This run uses the IHP SG13G2 PDK with a modified .lib file. The gates' delay, capacitance and power values were changed, so the results differ from those of the original IHP SG13G2. The other PDK files (.lef, .gds, wire RC) are unchanged.

===== src/rtl/key_event_pkg.sv =====
// Shared types and byte codes for the keyboard event path.
// Build option: KEY_EVENT_FIFO_BACKSPACE_EN turns KEY_BACKSPACE into an edit command.
package key_event_pkg;

    // The debouncer produces bytes of this type.
    typedef logic [7:0] keyByte_t;

    localparam keyByte_t KEY_RELEASE   = 8'h00;
    localparam keyByte_t KEY_BACKSPACE = 8'h08;

    localparam int KEY_FIFO_DEPTH_DEFAULT = 16;

endpackage


===== src/rtl/key_fifo_mem.sv =====
// DEPTH x 8 storage for the key event FIFO.
// It has one synchronous write port and one asynchronous read port.
// The array is not reset, so an entry holds no meaningful value until it is written.
module key_fifo_mem
    import key_event_pkg::*;
#(
    parameter  int DEPTH = KEY_FIFO_DEPTH_DEFAULT,
    localparam int PTR_W = $clog2(DEPTH)
) (
    input  logic             clk,
    input  logic             we,
    input  logic [PTR_W-1:0] waddr,
    input  keyByte_t         wdata,
    input  logic [PTR_W-1:0] raddr,
    output keyByte_t         rdata
);

    keyByte_t mem_q [DEPTH];

    // Write the incoming byte into the addressed entry.
    always_ff @(posedge clk) begin
        if (we) begin
            mem_q[waddr] <= wdata;
        end
    end

    assign rdata = mem_q[raddr];

endmodule


===== src/rtl/key_event_fifo.sv =====
// Buffers debounced key presses in a circular FIFO for the game/text logic.
// Release codes are dropped. A press that arrives while the FIFO is full sets a sticky overflow flag.
// Build option: KEY_EVENT_FIFO_BACKSPACE_EN makes KEY_BACKSPACE retract the newest unread entry.
module key_event_fifo
    import key_event_pkg::*;
#(
    parameter  int DEPTH = KEY_FIFO_DEPTH_DEFAULT,
    localparam int PTR_W = $clog2(DEPTH)
) (
    input  logic           clk,
    input  logic           RST,
    input  keyByte_t       keyByte,
    input  logic           keyReady,
    output keyByte_t       rdata,
    output logic           rvalid,
    input  logic           rready,
    output logic [PTR_W:0] count,
    output logic           overflow,
    input  logic           overflowClr
);

    localparam int CNT_W = PTR_W + 1;

    logic [PTR_W-1:0] wptr_q, wptr_d;
    logic [PTR_W-1:0] rptr_q, rptr_d;
    logic [CNT_W-1:0] count_q, count_d;
    logic             overflow_q, overflow_d;

    logic push_req, edit_req, pop, full, do_push, do_edit, drop;

    // Classify the incoming strobe and work out the next pointer, count and flag values.
    // Fullness comes from the count, because the pointers alone cannot tell full from empty.
    always_comb begin
        push_req = keyReady && (keyByte != KEY_RELEASE);
        edit_req = 1'b0;
`ifdef KEY_EVENT_FIFO_BACKSPACE_EN
        if (keyByte == KEY_BACKSPACE) begin
            push_req = 1'b0;
            edit_req = keyReady;
        end
`endif
        pop     = (count_q != '0) && rready;
        full    = (count_q == CNT_W'(DEPTH));
        do_push = push_req && (!full || pop);
        drop    = push_req && full && !pop;
        // When a pop takes the last entry, no entry is left for the edit to retract.
        do_edit = edit_req && (pop ? (count_q >= CNT_W'(2)) : (count_q != '0));

        wptr_d = wptr_q;
        if (do_push) begin
            wptr_d = wptr_q + PTR_W'(1);
        end else if (do_edit) begin
            wptr_d = wptr_q - PTR_W'(1);
        end

        rptr_d = pop ? (rptr_q + PTR_W'(1)) : rptr_q;

        count_d = count_q;
        if (do_push) count_d = count_d + CNT_W'(1);
        if (pop)     count_d = count_d - CNT_W'(1);
        if (do_edit) count_d = count_d - CNT_W'(1);

        overflow_d = overflow_q;
        if (drop) begin
            overflow_d = 1'b1;
        end else if (overflowClr) begin
            overflow_d = 1'b0;
        end
    end

    // Register the pointers, the occupancy and the sticky flag. Reset takes priority over everything.
    always_ff @(posedge clk) begin
        if (RST) begin
            wptr_q     <= '0;
            rptr_q     <= '0;
            count_q    <= '0;
            overflow_q <= 1'b0;
        end else begin
            wptr_q     <= wptr_d;
            rptr_q     <= rptr_d;
            count_q    <= count_d;
            overflow_q <= overflow_d;
        end
    end

    key_fifo_mem #(
        .DEPTH (DEPTH)
    ) u_mem (
        .clk   (clk),
        .we    (do_push),
        .waddr (wptr_q),
        .wdata (keyByte),
        .raddr (rptr_q),
        .rdata (rdata)
    );

    assign rvalid   = (count_q != '0);
    assign count    = count_q;
    assign overflow = overflow_q;

endmodule

===== config.mk =====
export PLATFORM = ihp-sg13g2
export DESIGN_NAME = key_event_fifo
export DESIGN_NICKNAME = d
export VERILOG_FILES = /design/src/rtl/key_event_pkg.sv /design/src/rtl/key_fifo_mem.sv /design/src/rtl/key_event_fifo.sv
export SDC_FILE = /design/constraint.sdc
export NUM_CORES = 1
export LEC_CHECK = 0
export BUFFER_PORTS_ARGS = -buffer_cell sg13g2_buf_1
export CAP_MARGIN = 10
export CORE_AREA = 24 24 178 181
export CTS_CLUSTER_DIAMETER = 40
export DETAILED_ROUTE_END_ITERATION = 10
export DIE_AREA = 0 0 202 205
export GPL_TIMING_DRIVEN = 0
export LIB_FILES = /design/modified/sg13g2_stdcell_typ_1p20V_25C.lib
export PLACE_DENSITY = 0.87
export SYNTH_ARGS = -nofsm -noshare
export SYNTH_HDL_FRONTEND = slang
export SYNTH_SLANG_ARGS = --single-unit

===== constraint.sdc =====
create_clock -name clk -period 1.15 [get_ports clk]
set_input_delay 0 -clock clk [delete_from_list [all_inputs] [get_ports clk]]
set_output_delay 0 -clock clk [all_outputs]
set_load 0.05 [all_outputs]

===== ihp-sg13g2_excerpts/config.mk =====
# Some lines of ihp-sg13g2/config.mk
# The design's config.mk overrides what is set with ?=.
export DONT_USE_CELLS += \
sg13g2_lgcp_1 \
sg13g2_sighold \
sg13g2_slgcp_1 \
sg13g2_dfrbp_2
export IO_PLACER_V ?= Metal2
export IO_PLACER_H ?= Metal3
export CORE_MARGIN ?= 17.5
export PLACE_DENSITY ?= 0.65
export MIN_ROUTING_LAYER    ?= Metal2
export MAX_ROUTING_LAYER    ?= Metal5

===== ihp-sg13g2_excerpts/tech.lef =====
# Some lines of ihp-sg13g2/lef/sg13g2_tech.lef
LAYER Metal1
  TYPE ROUTING ;
  DIRECTION HORIZONTAL ;
  PITCH 0.42 ;
  WIDTH 0.16 ;
END Metal1
LAYER Metal2
  TYPE ROUTING ;
  DIRECTION VERTICAL ;
  PITCH 0.48 ;
  WIDTH 0.20 ;
END Metal2
LAYER Metal3
  TYPE ROUTING ;
  DIRECTION HORIZONTAL ;
  PITCH 0.42 ;
  WIDTH 0.20 ;
END Metal3
LAYER Metal4
  TYPE ROUTING ;
  DIRECTION VERTICAL ;
  PITCH 0.48 ;
  WIDTH 0.20 ;
END Metal4
LAYER Metal5
  TYPE ROUTING ;
  DIRECTION HORIZONTAL ;
  PITCH 0.42 ;
  WIDTH 0.20 ;
END Metal5
# Some lines of ihp-sg13g2/lef/sg13g2_stdcell.lef
SITE CoreSite
  CLASS CORE ;
  SIZE 0.48 BY 3.78 ;
END CoreSite

===== ihp-sg13g2_excerpts/setRC.tcl =====
# Some lines of ihp-sg13g2/setRC.tcl
# Resistance in kohm and capacitance in pF, per um of wire. Final timing uses extracted values instead.
set_layer_rc -layer Metal2 -resistance 2.53519E-03 -capacitance 1.69121E-04
set_layer_rc -layer Metal3 -resistance 1.54329E-03 -capacitance 1.82832E-04
set_layer_rc -layer Metal4 -resistance 6.31424E-04 -capacitance 1.66454E-04
set_layer_rc -layer Metal5 -resistance 6.84051E-04 -capacitance 8.57431E-05
set_wire_rc -signal -resistance 2.07259E-03 -capacitance 1.73072E-04
set_wire_rc -clock -resistance 2.48603E-03 -capacitance 1.44812E-04

===== ihp-sg13g2_excerpts/modified/cells.lib =====
/* Modified .lib (not the original IHP SG13G2 values) */
/* An excerpt, not the whole library; the values are the modified ones that the flow read. It holds,
   for a selection of cell families, the type with the most total area after synthesis of run 1.
   Some cells of the worst setup path after synthesis of run 1 are included. Delay tables are given
   for some arcs of that path, cut to the rows and columns near its slews and loads. Of an arc's
   conditions, only those that set its delay on the path are kept. The other tables are samples, cut
   to their first index points. Everything else is left out. */
/* /design/modified/sg13g2_stdcell_typ_1p20V_25C.lib (modified) */
library (sg13g2_stdcell_typ_1p20V_25C) {
  delay_model : table_lookup;
  capacitive_load_unit (1,pf);
  leakage_power_unit : "1pW";
  time_unit : "1ns";
  voltage_unit : "1V";
  input_threshold_pct_fall : 50;
  input_threshold_pct_rise : 50;
  nom_voltage : 1.2;
  output_threshold_pct_fall : 50;
  output_threshold_pct_rise : 50;
  slew_lower_threshold_pct_fall : 20;
  slew_lower_threshold_pct_rise : 20;
  slew_upper_threshold_pct_fall : 80;
  slew_upper_threshold_pct_rise : 80;
  power_lut_template (POWER_7x7ds1) {
    variable_1 : input_transition_time;
    variable_2 : total_output_net_capacitance;
  }
  lu_table_template (TIMING_DELAY_7x7ds1) {
    variable_1 : input_net_transition;
    variable_2 : total_output_net_capacitance;
  }
  power_lut_template (passive_POWER_7x1ds1) {
    variable_1 : input_transition_time;
  }
  cell (sg13g2_a21oi_1) {
    area : 9.072;
    cell_leakage_power : 99.595;
    pin (Y) {
      direction : "output";
      function : "!((A1*A2)+B1)";
    }
    pin (A1) {
      direction : "input";
      capacitance : 0.0029235;
    }
    pin (A2) {
      direction : "input";
      capacitance : 0.00295801;
    }
    pin (B1) {
      direction : "input";
      capacitance : 0.00279194;
    }
  }
  cell (sg13g2_a22oi_1) {
    area : 10.8486;
    pin (Y) {
      direction : "output";
      function : "!((A1*A2)+(B1*B2))";
      timing () {
        related_pin : "A1";
        timing_sense : negative_unate;
        timing_type : combinational;
        when : "(A2 * B1)";
        cell_rise (TIMING_DELAY_7x7ds1) {
          index_1 ("0.0966, 0.174");
          index_2 ("0.001, 0.0234");
          values ( \
            "0.096793, 0.25825", \
            "0.116408, 0.290963" \
          );
        }
      }
    }
    pin (A1) {
      direction : "input";
      capacitance : 0.0030105;
    }
    pin (A2) {
      direction : "input";
      capacitance : 0.00300282;
    }
    pin (B1) {
      direction : "input";
      capacitance : 0.00294673;
    }
    pin (B2) {
      direction : "input";
      capacitance : 0.00292493;
    }
  }
  cell (sg13g2_and2_1) {
    area : 9.072;
    cell_leakage_power : 101.831;
    pin (X) {
      direction : "output";
      function : "(A*B)";
      timing () {
        related_pin : "A";
        timing_sense : positive_unate;
        timing_type : combinational;
        cell_rise (TIMING_DELAY_7x7ds1) {
          index_1 ("0.0186, 0.0966");
          index_2 ("0.001, 0.0234, 0.039");
          values ( \
            "0.0576788, 0.117521, 0.155543", \
            "0.0856839, 0.146373, 0.184329" \
          );
        }
      }
    }
    pin (A) {
      direction : "input";
      capacitance : 0.00287309;
    }
    pin (B) {
      direction : "input";
      capacitance : 0.00286582;
    }
  }
  cell (sg13g2_buf_4) {
    area : 14.5152;
    pin (X) {
      direction : "output";
      function : "A";
      timing () {
        related_pin : "A";
        timing_sense : positive_unate;
        timing_type : combinational;
        cell_rise (TIMING_DELAY_7x7ds1) {
          index_1 ("0.0966, 0.174");
          index_2 ("0.001, 0.0936");
          values ( \
            "0.113688, 0.191248", \
            "0.14349, 0.223547" \
          );
        }
      }
    }
    pin (A) {
      direction : "input";
      capacitance : 0.00525705;
    }
  }
  cell (sg13g2_buf_8) {
    area : 23.5872;
    cell_leakage_power : 651.129;
    pin (X) {
      direction : "output";
      function : "A";
      timing () {
        related_pin : "A";
        timing_sense : positive_unate;
        timing_type : combinational;
        cell_fall (TIMING_DELAY_7x7ds1) {
          index_1 ("0.0186, 0.0966");
          index_2 ("0.001, 0.1872");
          values ( \
            "0.0636712, 0.12987", \
            "0.1012, 0.168621" \
          );
        }
      }
      internal_power () {
        related_pin : "A";
        rise_power (POWER_7x7ds1) {
          index_1 ("0.0186, 0.0966, 0.174");
          index_2 ("0.001, 0.1872, 0.312");
          values ( \
            "0.0402275, 0.0448283, 0.045061", \
            "0.0394351, 0.0426187, 0.0437195", \
            "0.0399303, 0.0419524, 0.0422037" \
          );
        }
      }
    }
    pin (A) {
      direction : "input";
      capacitance : 0.0121634;
    }
  }
  cell (sg13g2_dfrbpq_1) {
    area : 48.9888;
    cell_leakage_power : 382.887;
    pin (Q) {
      direction : "output";
      function : "IQ";
      timing () {
        related_pin : "CLK";
        timing_sense : non_unate;
        timing_type : rising_edge;
        cell_rise (TIMING_DELAY_7x7ds1) {
          index_1 ("0.0186, 0.0966, 0.174");
          index_2 ("0.039, 0.0648, 0.108");
          values ( \
            "0.270169, 0.343477, 0.46541", \
            "0.309197, 0.382139, 0.504152", \
            "0.335244, 0.408175, 0.530151" \
          );
        }
      }
    }
    pin (CLK) {
      direction : "input";
      capacitance : 0.00282507;
      internal_power () {
        rise_power (passive_POWER_7x1ds1) {
          index_1 ("0.0186, 0.0966, 0.174");
          values ( \
            "0.0119305, 0.0115133, 0.0115419" \
          );
        }
      }
    }
    pin (D) {
      direction : "input";
      capacitance : 0.00144801;
    }
    pin (RESET_B) {
      direction : "input";
      capacitance : 0.00518839;
    }
    ff (IQ,IQN) {
      clear : "RESET_B'";
      clocked_on : "CLK";
      next_state : "D";
    }
  }
  cell (sg13g2_inv_1) {
    area : 5.4432;
    cell_leakage_power : 79.384;
    pin (Y) {
      direction : "output";
      function : "!(A)";
      timing () {
        related_pin : "A";
        timing_sense : negative_unate;
        timing_type : combinational;
        cell_rise (TIMING_DELAY_7x7ds1) {
          index_1 ("0.0186, 0.0966, 0.174");
          index_2 ("0.001, 0.0234, 0.039");
          values ( \
            "0.0146009, 0.0602768, 0.0909773", \
            "0.0282817, 0.0904391, 0.122363", \
            "0.0351161, 0.114331, 0.149978" \
          );
        }
      }
    }
    pin (A) {
      direction : "input";
      capacitance : 0.00295347;
    }
  }
  cell (sg13g2_mux2_1) {
    area : 18.144;
    cell_leakage_power : 290.68;
    pin (X) {
      direction : "output";
      function : "(!S*A0)+(S*A1)";
      timing () {
        related_pin : "S";
        timing_sense : negative_unate;
        timing_type : combinational;
        when : "(A0 * !A1)";
        cell_rise (TIMING_DELAY_7x7ds1) {
          index_1 ("0.0186, 0.0966");
          index_2 ("0.001, 0.0234, 0.039");
          values ( \
            "0.122496, 0.195892, 0.242196", \
            "0.157795, 0.231302, 0.27762" \
          );
        }
      }
      internal_power () {
        related_pin : "S";
        rise_power (POWER_7x7ds1) {
          index_1 ("0.0186, 0.0966, 0.174");
          index_2 ("0.001, 0.0234");
          values ( \
            "0.0100752, 0.0104977", \
            "0.00997383, 0.0103749", \
            "0.0099392, 0.0102617" \
          );
        }
      }
    }
    pin (A0) {
      direction : "input";
      capacitance : 0.00269713;
    }
    pin (A1) {
      direction : "input";
      capacitance : 0.00279807;
    }
    pin (S) {
      direction : "input";
      capacitance : 0.0048988;
    }
  }
  cell (sg13g2_nand2b_2) {
    area : 14.5152;
    pin (Y) {
      direction : "output";
      function : "!(!A_N*B)";
      timing () {
        related_pin : "A_N";
        timing_sense : positive_unate;
        timing_type : combinational;
        cell_fall (TIMING_DELAY_7x7ds1) {
          index_1 ("0.0966, 0.174");
          index_2 ("0.001, 0.0468, 0.078");
          values ( \
            "0.110148, 0.203968, 0.264112", \
            "0.133685, 0.228659, 0.288825" \
          );
        }
      }
    }
    pin (A_N) {
      direction : "input";
      capacitance : 0.00239765;
    }
    pin (B) {
      direction : "input";
      capacitance : 0.00612107;
    }
  }
  cell (sg13g2_nand3_1) {
    area : 9.072;
    cell_leakage_power : 62.7731;
    pin (Y) {
      direction : "output";
      function : "!(A*B*C)";
    }
    pin (A) {
      direction : "input";
      capacitance : 0.00313895;
    }
    pin (B) {
      direction : "input";
      capacitance : 0.00328034;
    }
    pin (C) {
      direction : "input";
      capacitance : 0.0032473;
    }
  }
  cell (sg13g2_nor2_1) {
    area : 7.2576;
    cell_leakage_power : 61.3634;
    pin (Y) {
      direction : "output";
      function : "!(A+B)";
    }
    pin (A) {
      direction : "input";
      capacitance : 0.00319271;
    }
    pin (B) {
      direction : "input";
      capacitance : 0.00306501;
    }
  }
  cell (sg13g2_nor4_2) {
    area : 21.7728;
    pin (Y) {
      direction : "output";
      function : "!(A+B+C+D)";
      timing () {
        related_pin : "A";
        timing_sense : negative_unate;
        timing_type : combinational;
        cell_fall (TIMING_DELAY_7x7ds1) {
          index_1 ("0.174, 0.3294, 0.6408");
          index_2 ("0.001, 0.0468, 0.078");
          values ( \
            "0.077149, 0.159571, 0.199711", \
            "0.10432, 0.214027, 0.264005", \
            "0.141323, 0.293935, 0.36164" \
          );
        }
      }
    }
    pin (A) {
      direction : "input";
      capacitance : 0.00604682;
    }
    pin (B) {
      direction : "input";
      capacitance : 0.00600302;
    }
    pin (C) {
      direction : "input";
      capacitance : 0.00595566;
    }
    pin (D) {
      direction : "input";
      capacitance : 0.00581067;
    }
  }
  cell (sg13g2_o21ai_1) {
    area : 9.072;
    cell_leakage_power : 94.98;
    pin (Y) {
      direction : "output";
      function : "!((A1+A2)*B1)";
      timing () {
        related_pin : "A1";
        timing_sense : negative_unate;
        timing_type : combinational;
        cell_rise (TIMING_DELAY_7x7ds1) {
          index_1 ("0.0186, 0.0966");
          index_2 ("0.001, 0.0234");
          values ( \
            "0.0715204, 0.239281", \
            "0.102023, 0.273954" \
          );
        }
      }
    }
    pin (A1) {
      direction : "input";
      capacitance : 0.00343898;
    }
    pin (A2) {
      direction : "input";
      capacitance : 0.00340741;
    }
    pin (B1) {
      direction : "input";
      capacitance : 0.00327382;
    }
  }
  cell (sg13g2_or2_2) {
    area : 10.8864;
    cell_leakage_power : 216.874;
    pin (X) {
      direction : "output";
      function : "(A+B)";
      timing () {
        related_pin : "A";
        timing_sense : positive_unate;
        timing_type : combinational;
        cell_rise (TIMING_DELAY_7x7ds1) {
          index_1 ("0.0186, 0.0966");
          index_2 ("0.001, 0.0468, 0.078");
          values ( \
            "0.0532619, 0.11055, 0.145473", \
            "0.0864976, 0.1444, 0.17931" \
          );
        }
      }
    }
    pin (A) {
      direction : "input";
      capacitance : 0.00284906;
    }
    pin (B) {
      direction : "input";
      capacitance : 0.00264901;
    }
  }
  cell (sg13g2_tiehi) {
    area : 7.2576;
    cell_leakage_power : 69.6793;
    pin (L_HI) {
      direction : "output";
      function : "1";
    }
  }
  cell (sg13g2_xor2_1) {
    area : 14.5152;
    cell_leakage_power : 147.854;
    pin (X) {
      direction : "output";
      function : "(A^B)";
      timing () {
        related_pin : "A";
        timing_sense : non_unate;
        timing_type : combinational;
        cell_rise (TIMING_DELAY_7x7ds1) {
          index_1 ("0.0186, 0.0966, 0.174");
          index_2 ("0.001, 0.0234, 0.039");
          values ( \
            "0.0540281, 0.175414, 0.25855", \
            "0.0803524, 0.205866, 0.289273", \
            "0.096462, 0.2315, 0.315605" \
          );
        }
      }
    }
    pin (A) {
      direction : "input";
      capacitance : 0.00580272;
    }
    pin (B) {
      direction : "input";
      capacitance : 0.00518697;
    }
  }
}

The following results are with the modified .lib, not the original.
* The excerpt's cells in the synthesized netlist of run 1
Cells by type:
- dfrbpq_1 | number 146, area 7152.4 µm²
- mux2_1 | number 130, area 2358.7 µm²
- buf_8 | number 24, area 566.1 µm²
- or2_2 | number 13, area 141.5 µm²
- nor2_1 | number 13, area 94.3 µm²
- xor2_1 | number 6, area 87.1 µm²
- a21oi_1 | number 8, area 72.6 µm²
- nand3_1 | number 8, area 72.6 µm²
- nand2b_2 | number 3, area 43.5 µm²
- nor4_2 | number 2, area 43.5 µm²
- inv_1 | number 6, area 32.7 µm²
- o21ai_1 | number 3, area 27.2 µm²
- and2_1 | number 2, area 18.1 µm²
- buf_4 | number 1, area 14.5 µm²
- a22oi_1 | number 1, area 10.8 µm²
- tiehi | number 1, area 7.3 µm²
- types not in the excerpt (14) | number 96, area 2030.3 µm²
- total | number 463, area 12773.3 µm²

* Worst setup path after synthesis of run 1, arc by arc
OpenSTA, ideal clock, no wires.
Launch: kind reg-to-reg, clock arrival at the launching flip-flop 0.0000 ns
Arc by arc:
- dfrbpq_1 | timing arc CLK -> Q, edge in and out rise -> rise, input transition 0.0000 ns, load 0.0731 pF, cell delay 0.3577 ns
- nor4_2 | timing arc A -> Y, edge in and out rise -> fall, input transition 0.3084 ns, load 0.0183 pF, cell delay 0.1408 ns
- a22oi_1 | timing arc A1 -> Y, edge in and out fall -> rise, input transition 0.0968 ns, load 0.0055 pF, cell delay 0.1291 ns
- buf_4 | timing arc A -> X, edge in and out rise -> rise, input transition 0.1025 ns, load 0.0170 pF, cell delay 0.1294 ns
- nand4_1 | timing arc D -> Y, edge in and out rise -> fall, input transition 0.0380 ns, load 0.0100 pF, cell delay 0.1447 ns
- nand2b_2 | timing arc A_N -> Y, edge in and out fall -> fall, input transition 0.1340 ns, load 0.0120 pF, cell delay 0.1441 ns
- buf_8 | timing arc A -> X, edge in and out fall -> fall, input transition 0.0553 ns, load 0.0388 pF, cell delay 0.0949 ns
- mux2_1 | timing arc S -> X, edge in and out fall -> rise, input transition 0.0314 ns, load 0.0014 pF, cell delay 0.1297 ns
End of the path: arrival time 1.2705 ns, required time 1.0293 ns, slack -0.2412 ns

The following results are with the modified .lib, not the original.
==> out/qor.txt, run 1 <==
Status - finished, violations left
Failing checks - fanout limit, setup timing
Arrival time at the worst endpoint - 1.54 ns
Synth cell types - 30
Max-cap violations - 0
Kind of critical path - reg2out
PD cells - 1010 nW/um^2
Pin count of the biggest net entering global routing - 17
DR WL Metal3 - 9890 um
Max-slew headroom - 0.800
Number of CTS-inserted buffers - 49
Avg Inst Size Synth - 27.6 um^2
Cell count after synthesis - 463
Tmin final - 1.54 ns
WL final - 24,000 um
WHS - 0.162 ns
Worst-margin pin slew - 0.501 ns
Nets - 737
Post-synthesis mux area share - 0.304
Setup_tns - -11.79 ns
Max-slew violations - 0
Main synth FF type - dfrbpq_1
Post-DRT Antenna Nets - 0
Wl on Metal2 - 13,400 um
Chip width - 202 um
Crit path max fanout - 8
Crit end category - primary output
Core area - 23,200 um^2
Most frequent cell after synthesis - dfrbpq_1
Top cells by count, synth - dfrbpq_1 (146), mux2_1 (130), mux4_1 (40), buf_8 (24), buf_1 (17)
Die height - 205 um
Vias in the first global route - 4,792
Die area - 41,400 um^2
Final setup fails - 137
Area grow syn2layout - 28.2%
DR WL Metal4 - 712 um
Max-fanout violation count - 1
Port Buffers - 19
Initial Util - 0.550
Register area - 7170 um^2
Clock latency on the worst-skew pair - 0.44 ns
DR vias - 4,412
Register area share after synthesis - 0.560
CP most frequent cell - mux4_1
DRC viols - 0
CTS tree - built
Area of the multi-input gates - 4870 um^2
Largest family of logic cells by synthesized area - multiplexers
Sink Count - 146
Final Skew - 0.0149 ns
Num ports - 28
First drt pass iteration count - 4
Total Power - 16.5 mW
Tap cells - 0
Share of cells above drive strength 1 - 0.182
RD Place Congestion - 0.490
Seq cells post-synth - 146
First-pass GRT wire length - 35,800 um
Compound-Gate Fraction of Synth Area - 0.00966
DR iter-0 viols - 283
HPWL after DPL - 15,700 um
CP startpoint kind - flip-flop
Deepest clock path buffer count - 3
H-tree depth - 5
Fmax - 650 MHz
Area contributors post-synth - dfrbpq_1 (56%), mux2_1 (18%), mux4_1 (12%), buf_8 (4.4%), or2_2 (1.1%)
Initial antenna violation count - 0
CTS root buf - buf_8
Post-synthesis simple-gate area fraction - 0.0551
Hold Violations, Final - 0
Worst path max stage delay - 0.26 ns
Worst Slack Setup Final - -0.389 ns
Global router's overall resource usage - 0.0775
Drt wl/cell - 32.6 um
Rows - 40
Crit-path slowest cell - dfrbpq_2
Synth Cell Area - 12,800 um^2
Period Utilization, post-route - 1.34
Vias/cell - 5.99
Antenna diodes - 0
Unrepaired setup endpoints after global routing - yes
Area leader, netlist - dfrbpq_1
# fillers - 888
Data required, critical path - 1.15 ns
Crit-path cells - buf_8 -> buf_16 -> buf_2 -> mux4_1 -> mux4_1 -> buf_4
Peak supply drop - 15.3 mV
Synth top area share - 0.560
Hold Path Class - in2reg
XOR/XNOR Fraction of Synth Area - 0.0102
GRT overflow - 0
Synthesis Warnings - 1
Leakage - 640 nW
Clk pin slew, worst setup/hold paths - 0.03 ns
[layer usage]
layer   share of wire  GRT usage
Metal2           0.56      0.205
Metal3           0.41      0.115
Metal4          0.030   0.000850
Metal5              0          0
[layout make-up]
class | instances | share of cell area
Buffer | 41 | 0.0465
Clock buffer | 49 | 0.0918
Clock inverter | 15 | 0.00499
Inverter | 6 | 0.00199
Multi-Input combinational cell | 264 | 0.297
Sequential cell | 146 | 0.437
Tie cell | 146 | 0.0647
Timing Repair Buffer | 70 | 0.0554
[flip-flops by register name, summed over array words and instances, names as in the netlist, named ones only]
register     cells
wptr_q           4
rptr_q           4
count            5
u_mem.mem_q    128
overflow         1
[path summary, 6_finish.rpt]
path | slack, ns | cells after the start | end | from
worst max-delay path | -0.39 | 6 | rdata[2] | flip-flop
worst min-delay path | 0.16 | 4 | overflow | overflowClr
worst min register to register | 0.33 | 1 | u_mem.mem_q[15][5] | u_mem.mem_q[15][5]
worst max register to register | -0.13 | 8 | u_mem.mem_q[4][4] | count[2]
[critical path: cells and delay by family (launching register included)]
kind | cells | cell delay (ns)
mux | 2 | 0.46
flops | 1 | 0.26
buf+inv | 4 | 0.40
[what timing repair did]
item,4_1_cts,5_1_grt
hold buffers,12,0
endpoints found under the setup margin,138,142
endpoints found under the hold margin,75,0
setup buffers,13,10
pin swaps,5,6
gates resized for setup,52,15
[layout by cell type, fill, tap and decap left out, drive strengths merged]
cell type / Yosys / final
mux4: 40 / 40
nand2: 8 / 8
nand3b: 2 / 2
dlygate4sd3: 0 / 12
xnor2: 3 / 3
and2: 2 / 2
a22oi: 1 / 1
mux2: 130 / 130
or3: 1 / 1
tiehi: 1 / 146
nor4: 4 / 4
o21ai: 3 / 3
a21oi: 8 / 8
xor2: 6 / 6
nand4: 5 / 5
inv: 6 / 21
nand2b: 7 / 7
nor2: 13 / 13
or2: 14 / 14
buf: 46 / 148
dfrbpq: 146 / 146
nor3: 4 / 4
nor2b: 4 / 4
nand3: 8 / 8
a21o: 1 / 1
[kinds of logic (layout without fill, tap and decap cells)]
group                     count (synthesis)  count (layout)
AOI/OAI and AO/OA                        13              13
xor gates and xnor gates                  9               9
buffers and inverters                    52             181
DFF                                     146             146
muxes                                   170             170
other                                     1             146
and+or+nand+nor                          72              72
[metrics by stage]
stage / cell area (um^2) / util / cells / setup slack [ns]
after global placement: 14000 / 0.603 / 627 / -0.246
after CTS: 16200 / 0.698 / 729 / -0.415
final: 16400 / 0.705 / 737 / -0.389
after detailed placement: 14100 / 0.608 / 645 / -0.559
after global routing: 16400 / 0.705 / 737 / -0.464
after floorplan: 13900 / - / 608 / -0.120
[power by group]
part,internal (mW),switching (mW)
Sequential,8.18,0.191
Combinational,0.855,0.611
Clock,4.55,2.14
Power figures use the tool's default switching activity.
==> run 2, diff against run 1 <==
Clock period 1.15 ns to 1.3 ns, I/O delays scaled along.
The following results are with the modified .lib, not the original.
==> run 2 against run 1 <==
The run still ends with fanout limit, setup timing unresolved. Via count up 1.3%. Non-clock buffer count is 2 lower. Wire length up 1.1%. Power decreased by 12%. Sequential cell count unchanged. Cell area hardly changed. Critical path depth down 1. Clock skew fell by 0.0014 ns. Clock-buffer cell count unchanged. Worst hold slack lost 0.012 ns. Largest power group unchanged.
==> out/qor.txt, run 2 (synthesized netlist as in run 1, its figures left out) <==
Port Buffers - 19 (unchanged)
Chip width - 202 um (unchanged)
Max-cap violations - 0 (unchanged)
Core area - 23,200 um^2 (unchanged)
Num ports - 28 (unchanged)
Max-slew headroom - 0.862 (+0.0616)
Period Utilization, post-route - 1.16
Rows - 40 (unchanged)
Hold Violations, Final - 0 (unchanged)
Worst-margin pin slew - 0.346 ns (-0.155 ns)
DRC viols - 0 (unchanged)
Crit path max fanout - 8 (unchanged)
# fillers - 916 (+3.2%)
CTS tree - built
WL final - 24,300 um (+1.1%)
HPWL after DPL - 16,300 um (+4.3%)
Antenna diodes - 0 (unchanged)
Nets - 735 (-0.27%)
Crit Reg-Reg Startpoint - count[4]
Deepest clock path buffer count - 3 (unchanged)
Kind of critical path - reg2out
Arrival time at the worst endpoint - 1.51 ns (-0.03 ns)
Worst Slack Setup Final - -0.214 ns (+0.175 ns)
Hold Path Class - in2reg
Wl on Metal2 - 13,800 um (+2.7%)
DR vias - 4,469 (+1.3%)
Peak supply drop - 7.45 mV (-51%)
Crit end category - primary output
DR iter-0 viols - 229 (-19%)
DR WL Metal4 - 590 um (-17%)
Share of cells above drive strength 1 - 0.174 (-0.00767)
Area of the multi-input gates - 4860 um^2 (-0.11%)
Leakage - 636 nW (-0.64%)
Global router's overall resource usage - 0.0795 (+0.00200)
Register area - 7170 um^2 (about the same)
Post-DRT Antenna Nets - 0 (unchanged)
Clk pin slew, worst setup/hold paths - 0.02 ns (about the same)
Vias in the first global route - 4,805 (+0.27%)
Number of CTS-inserted buffers - 49 (unchanged)
PD cells - 893 nW/um^2 (-11%)
Fmax - 661 MHz
H-tree depth - 5 (unchanged)
Vias/cell - 6.08 (+1.6%)
Min-delay src - overflowClr
First-pass GRT wire length - 36,700 um (+2.6%)
Worst path max stage delay - 0.27 ns (about the same)
Area grow syn2layout - 28.2% (about the same)
Final Skew - 0.0135 ns (-0.00144 ns)
Max-fanout violation count - 1 (unchanged)
CTS root buf - buf_8
Max reg flops - 128 (unchanged)
Data required, critical path - 1.30 ns (+0.15 ns)
Design area - 16,400 um^2 (about the same)
DR WL Metal3 - 9920 um (+0.33%)
Most common cell after layout, fill and taps aside - tiehi
Status - finished, violations left
Max-slew violations - 0 (unchanged)
Initial Util - 0.550 (unchanged)
Final setup fails - 9 (-93%)
Die area - 41,400 um^2 (unchanged)
Die height - 205 um (unchanged)
Tap cells - 0 (unchanged)
Tmin final - 1.51 ns
RD Place Congestion - 0.489 (-0.20%)
Unrepaired setup endpoints after global routing - yes
Failing checks - fanout limit, setup timing
First drt pass iteration count - 4 (unchanged)
Crit-path slowest cell - mux4_1
GRT overflow - 0 (unchanged)
Initial antenna violation count - 0 (unchanged)
Clock latency on the worst-skew pair - 0.44 ns (about the same)
Drt wl/cell - 33.0 um (+1.4%)
Commonest cells after routing, fill and taps aside - tiehi (146), dfrbpq_1 (138), mux2_1 (130)
CP startpoint kind - flip-flop
Pin count of the biggest net entering global routing - 17 (unchanged)
Crit-path cells - buf_8 -> buf_16 -> mux4_1 -> mux4_1 -> buf_8
Largest Register - u_mem.mem_q
Total Power - 14.6 mW (-12%)
Post-DP Area - 14,100 um^2 (-0.17%)
Sink Count - 146 (unchanged)
[run 2: cell count changes in the layout (fill, tap and decap cells not counted), moves of 2 or more]
cell	before	now
nand2_2	2	0
buf_8	62	66
nand2_1	6	8
buf_2	10	4
buf_1	45	47
[run 2: report_power, final]
group	internal [mW]	switching, mW
combinational	0.759	0.536
clock	4.03	1.88
sequential	7.23	0.175
total	12.0	2.59
[run 2: layout make-up]
type | count | share of cell area
sequential | 146 | 0.438
multi-input combinational | 264 | 0.297
clock buffer | 49 | 0.0919
tie | 146 | 0.0647
timing repair buffer | 68 | 0.0564
buffer | 41 | 0.0452
clock inverter | 15 | 0.00499
inverter | 6 | 0.00200
[run 2: worst max-delay path: cells and delay by family (launching register included)]
kind,cells,cell delay (ns)
DFF,1,0.25
buffers and inverters,3,0.31
muxes,2,0.52
[run 2: worst paths after layout]
| path | endpoint | slack, ns | cells after the start |
|---|---|---|---|
| setup / recovery | rdata[3] | -0.21 | 5 |
| hold reg to reg | flip-flop | 0.32 | 2 |
| hold / removal | overflow | 0.15 | 4 |
| setup reg to reg | u_mem.mem_q[6][0] | -0.01 | 7 |
[run 2: stage by stage]
| step | TNS (ns) | hold slack [ns] | setup slack [ns] | cells | util |
|---|---|---|---|---|---|
| floorplan | 0 | 0.0572 | 0.00537 | 608 | - |
| detailed placement | -10.42 | 0.221 | -0.446 | 645 | 0.607 |
| finish | -1.41 | 0.150 | -0.214 | 735 | 0.705 |
| global placement | -1.35 | 0.218 | -0.157 | 627 | 0.602 |
| global route | -5.82 | 0.154 | -0.292 | 735 | 0.705 |
| CTS | -1.58 | 0.141 | -0.244 | 730 | 0.703 |
[run 2: metal layers]
metal	GRT usage	vias up	share of wire
Metal1	-	2248	-
Metal4	0.000637	2	0.024
Metal2	0.210	2130	0.57
Metal5	0	-	0.000082
Metal3	0.118	89	0.41
[run 2: timing repair]
item,4_1_cts,5_1_grt
endpoints found under the setup margin,136,136
setup buffers,12,7
hold buffers,12,0
resized for setup,62,3
pin swaps,2,5
cloned,0,0
endpoints found under the hold margin,75,0
==> run 3, diff against run 2 <==
Settings changed: CORE_AREA 24 24 178 181 to 24 24 177 180, CTS_BUF_LIST set to sg13g2_buf_2 sg13g2_buf_4 sg13g2_buf_8, DIE_AREA 0 0 202 205 to 0 0 201 204, PLACE_DENSITY 0.87 to 0.88.
The following results are with the modified .lib, not the original.
==> run 3 against run 2 <==
The flow still finishes with violations (fanout limit, setup timing). Cell area decreased by 2.4%. Sequential power about the same. Setup slack improved by 0.11 ns. Critical endpoint is now rdata[0].
==> out/qor.txt, run 3 (synthesized netlist as in run 1, its figures left out) <==
R2R depth - 8 (+1)
DR WL Metal4 - 1350 um (+130%)
Crit path max fanout - 4 (-4)
First-pass GRT wire length - 38,300 um (+4.3%)
Hold Path Class - in2reg
Sw Ratio - 0.181 (+0.00343)
Tap cells - 0 (unchanged)
Global router's overall resource usage - 0.0845 (+0.00508)
PD cells - 842 nW/um^2 (-5.7%)
Max reg flops - 128 (unchanged)
GRT overflow - 0 (unchanged)
Drt wl/cell - 35.1 um (+6.1%)
Number of CTS-inserted buffers - 49 (unchanged)
DR vias - 4,603 (+3.0%)
Nets - 731 (-0.54%)
Vias/cell - 6.31 (+3.7%)
Sink Count - 146 (unchanged)
Max-slew headroom - 0.852 (-0.00970)
Leakage - 657 nW (+3.2%)
Top routing layer in use - Metal5
Fmax - 712 MHz (+7.8%)
Area grow syn2layout - 25.1%
Clock latency on the worst-skew pair - 0.34 ns (-0.10 ns)
Cell Int Power - 11.0 mW (-8.3%)
Clk pin slew, worst setup/hold paths - 0.02 ns (about the same)
HPWL after DPL - 16,500 um (+1.2%)
Peak supply drop - 5.99 mV (-20%)
Chip width - 201 um (-0.50%)
Antenna diodes - 0 (unchanged)
Clock power share - 0.350 (-0.054)
Design area - 16,000 um^2 (-2.4%)
DRC viols - 0 (unchanged)
Largest Register - u_mem.mem_q
Data required, critical path - 1.30 ns (about the same)
Num ports - 28 (unchanged)
R2R Path End - u_mem.mem_q[6][4]
Crit end category - primary output
Worst-margin pin slew - 0.371 ns (+0.0243 ns)
Switching pwr - 2.43 mW (-6.2%)
Die height - 204 um (-0.49%)
Max-slew violations - 0 (unchanged)
Hold Violations, Final - 0 (unchanged)
First drt pass iteration count - 4 (unchanged)
RD Place Congestion - 0.492 (+0.53%)
Comb pwr share - 0.098 (+0.009)
Sequential Power Share - 0.552 (+0.045)
Arrival time at the worst endpoint - 1.40 ns (-0.11 ns)
DR WL Metal3 - 10,000 um (+1.3%)
Core area - 23,100 um^2 (-0.62%)
CP startpoint kind - flip-flop
Rows - 40 (unchanged)
Share of cells above drive strength 1 - 0.175 (+0.00119)
Status - finished, violations left
Pre-CTS setup slack - -0.430 ns (+0.0160 ns)
Commonest cells after routing, fill and taps aside - tiehi (146), dfrbpq_1 (138), mux2_1 (130)
Max-cap violations - 0 (unchanged)
Failing checks - fanout limit, setup timing
Vias in the first global route - 4,851 (+0.96%)
Initial Util - 0.553 (+0.00346)
Wl on Metal2 - 14,200 um (+2.9%)
Post-DRT Antenna Nets - 0 (unchanged)
Worst Slack Setup Final - -0.104 ns (+0.110 ns)
Initial antenna violation count - 0 (unchanged)
WL final - 25,600 um (+5.4%)
CTS tree - built
Deepest clock path buffer count - 3 (unchanged)
CTS root buf - buf_8
Most common cell after layout, fill and taps aside - tiehi
Post-DP Area - 14,100 um^2 (unchanged)
Tmin final - 1.40 ns (-0.110 ns)
Final setup fails - 9 (unchanged)
DR iter-0 viols - 359 (+57%)
Total Power - 13.5 mW (-8.0%)
Crit Reg-Reg Startpoint - count[1]
Final Skew - 0.0151 ns (+0.00156 ns)
R2r setup slk - -0.01 ns (about the same)
Pin count of the biggest net entering global routing - 17 (unchanged)
Port Buffers - 19 (unchanged)
Kind of critical path - reg2out
Period Utilization, post-route - 1.08 (-0.0845)
Die area - 41,000 um^2 (-0.98%)
Max-fanout violation count - 1 (unchanged)
Unrepaired setup endpoints after global routing - yes
End point of the critical path - rdata[0]
H-tree depth - 5 (unchanged)
[run 3: power by group through the flow]
stage | registers, mW | clock network [mW] | logic, mW
floorplan | 7.39 | 0 | 0.902
finish | 7.43 | 4.70 | 1.32
global placement | 7.42 | 0 | 1.07
global route | 7.45 | 4.95 | 1.39
CTS | 7.41 | 4.68 | 1.28
detailed placement | 7.45 | 0 | 1.12
[run 3: metrics by stage]
| stage | cells | setup TNS, ns | hold slack [ns] | utilization |
|---|---|---|---|---|
| after detailed placement | 645 | -9.17 | 0.220 | 0.611 |
| after global routing | 730 | -2.94 | 0.226 | 0.692 |
| after CTS | 727 | -0.911 | 0.209 | 0.690 |
| after global placement | 627 | -1.07 | 0.213 | 0.605 |
| after floorplan | 608 | 0 | 0.0572 | - |
| final | 730 | -0.678 | 0.227 | 0.692 |
[run 3: final cells by class]
type / instances / area, um^2
plain buffers: 42 / 755
clock buffers: 49 / 1160
clock inverters: 14 / 76.2
fillers: 883 / 7100
inverters: 6 / 32.7
multi-input cells: 264 / 4860
flip-flops and latches: 146 / 7170
tie cells: 146 / 1060
repair buffers: 63 / 875
[run 3: critical path, stage by stage, from the launching register on]
cell	delay, ns
dfrbpq_2	0.24
buf_8	0.12
buf_8	0.08
mux4_1	0.26
mux4_1	0.26
buf_8	0.11
[run 3: worst min path at each step]
stage | startpoint | end | slack, ns | cells past startpoint
global placement | overflowClr | overflow | 0.21 | 3
finish | keyByte[2] | count[2] | 0.23 | 6
floorplan | RST | count[1] | 0.06 | 1
detailed placement | keyByte[2] | u_mem.mem_q[8][2] | 0.22 | 2
CTS | keyByte[3] | count[2] | 0.21 | 6
global route | keyByte[2] | count[2] | 0.23 | 6
[run 3: metal layers]
| metal | global-route usage | up-vias |
|---|---|---|
| Metal1 | - | 2226 |
| Metal5 | 0 | - |
| Metal3 | 0.119 | 154 |
| Metal2 | 0.227 | 2218 |
| Metal4 | 0.00256 | 5 |
[run 3: timing repair]
action / in CTS / in global routing
pin swaps: 2 / 3
endpoints found under the hold margin: 64 / 0
resized for setup: 61 / 5
hold buffers: 12 / 0
setup buffers: 10 / 4
endpoints found under the setup margin: 136 / 95
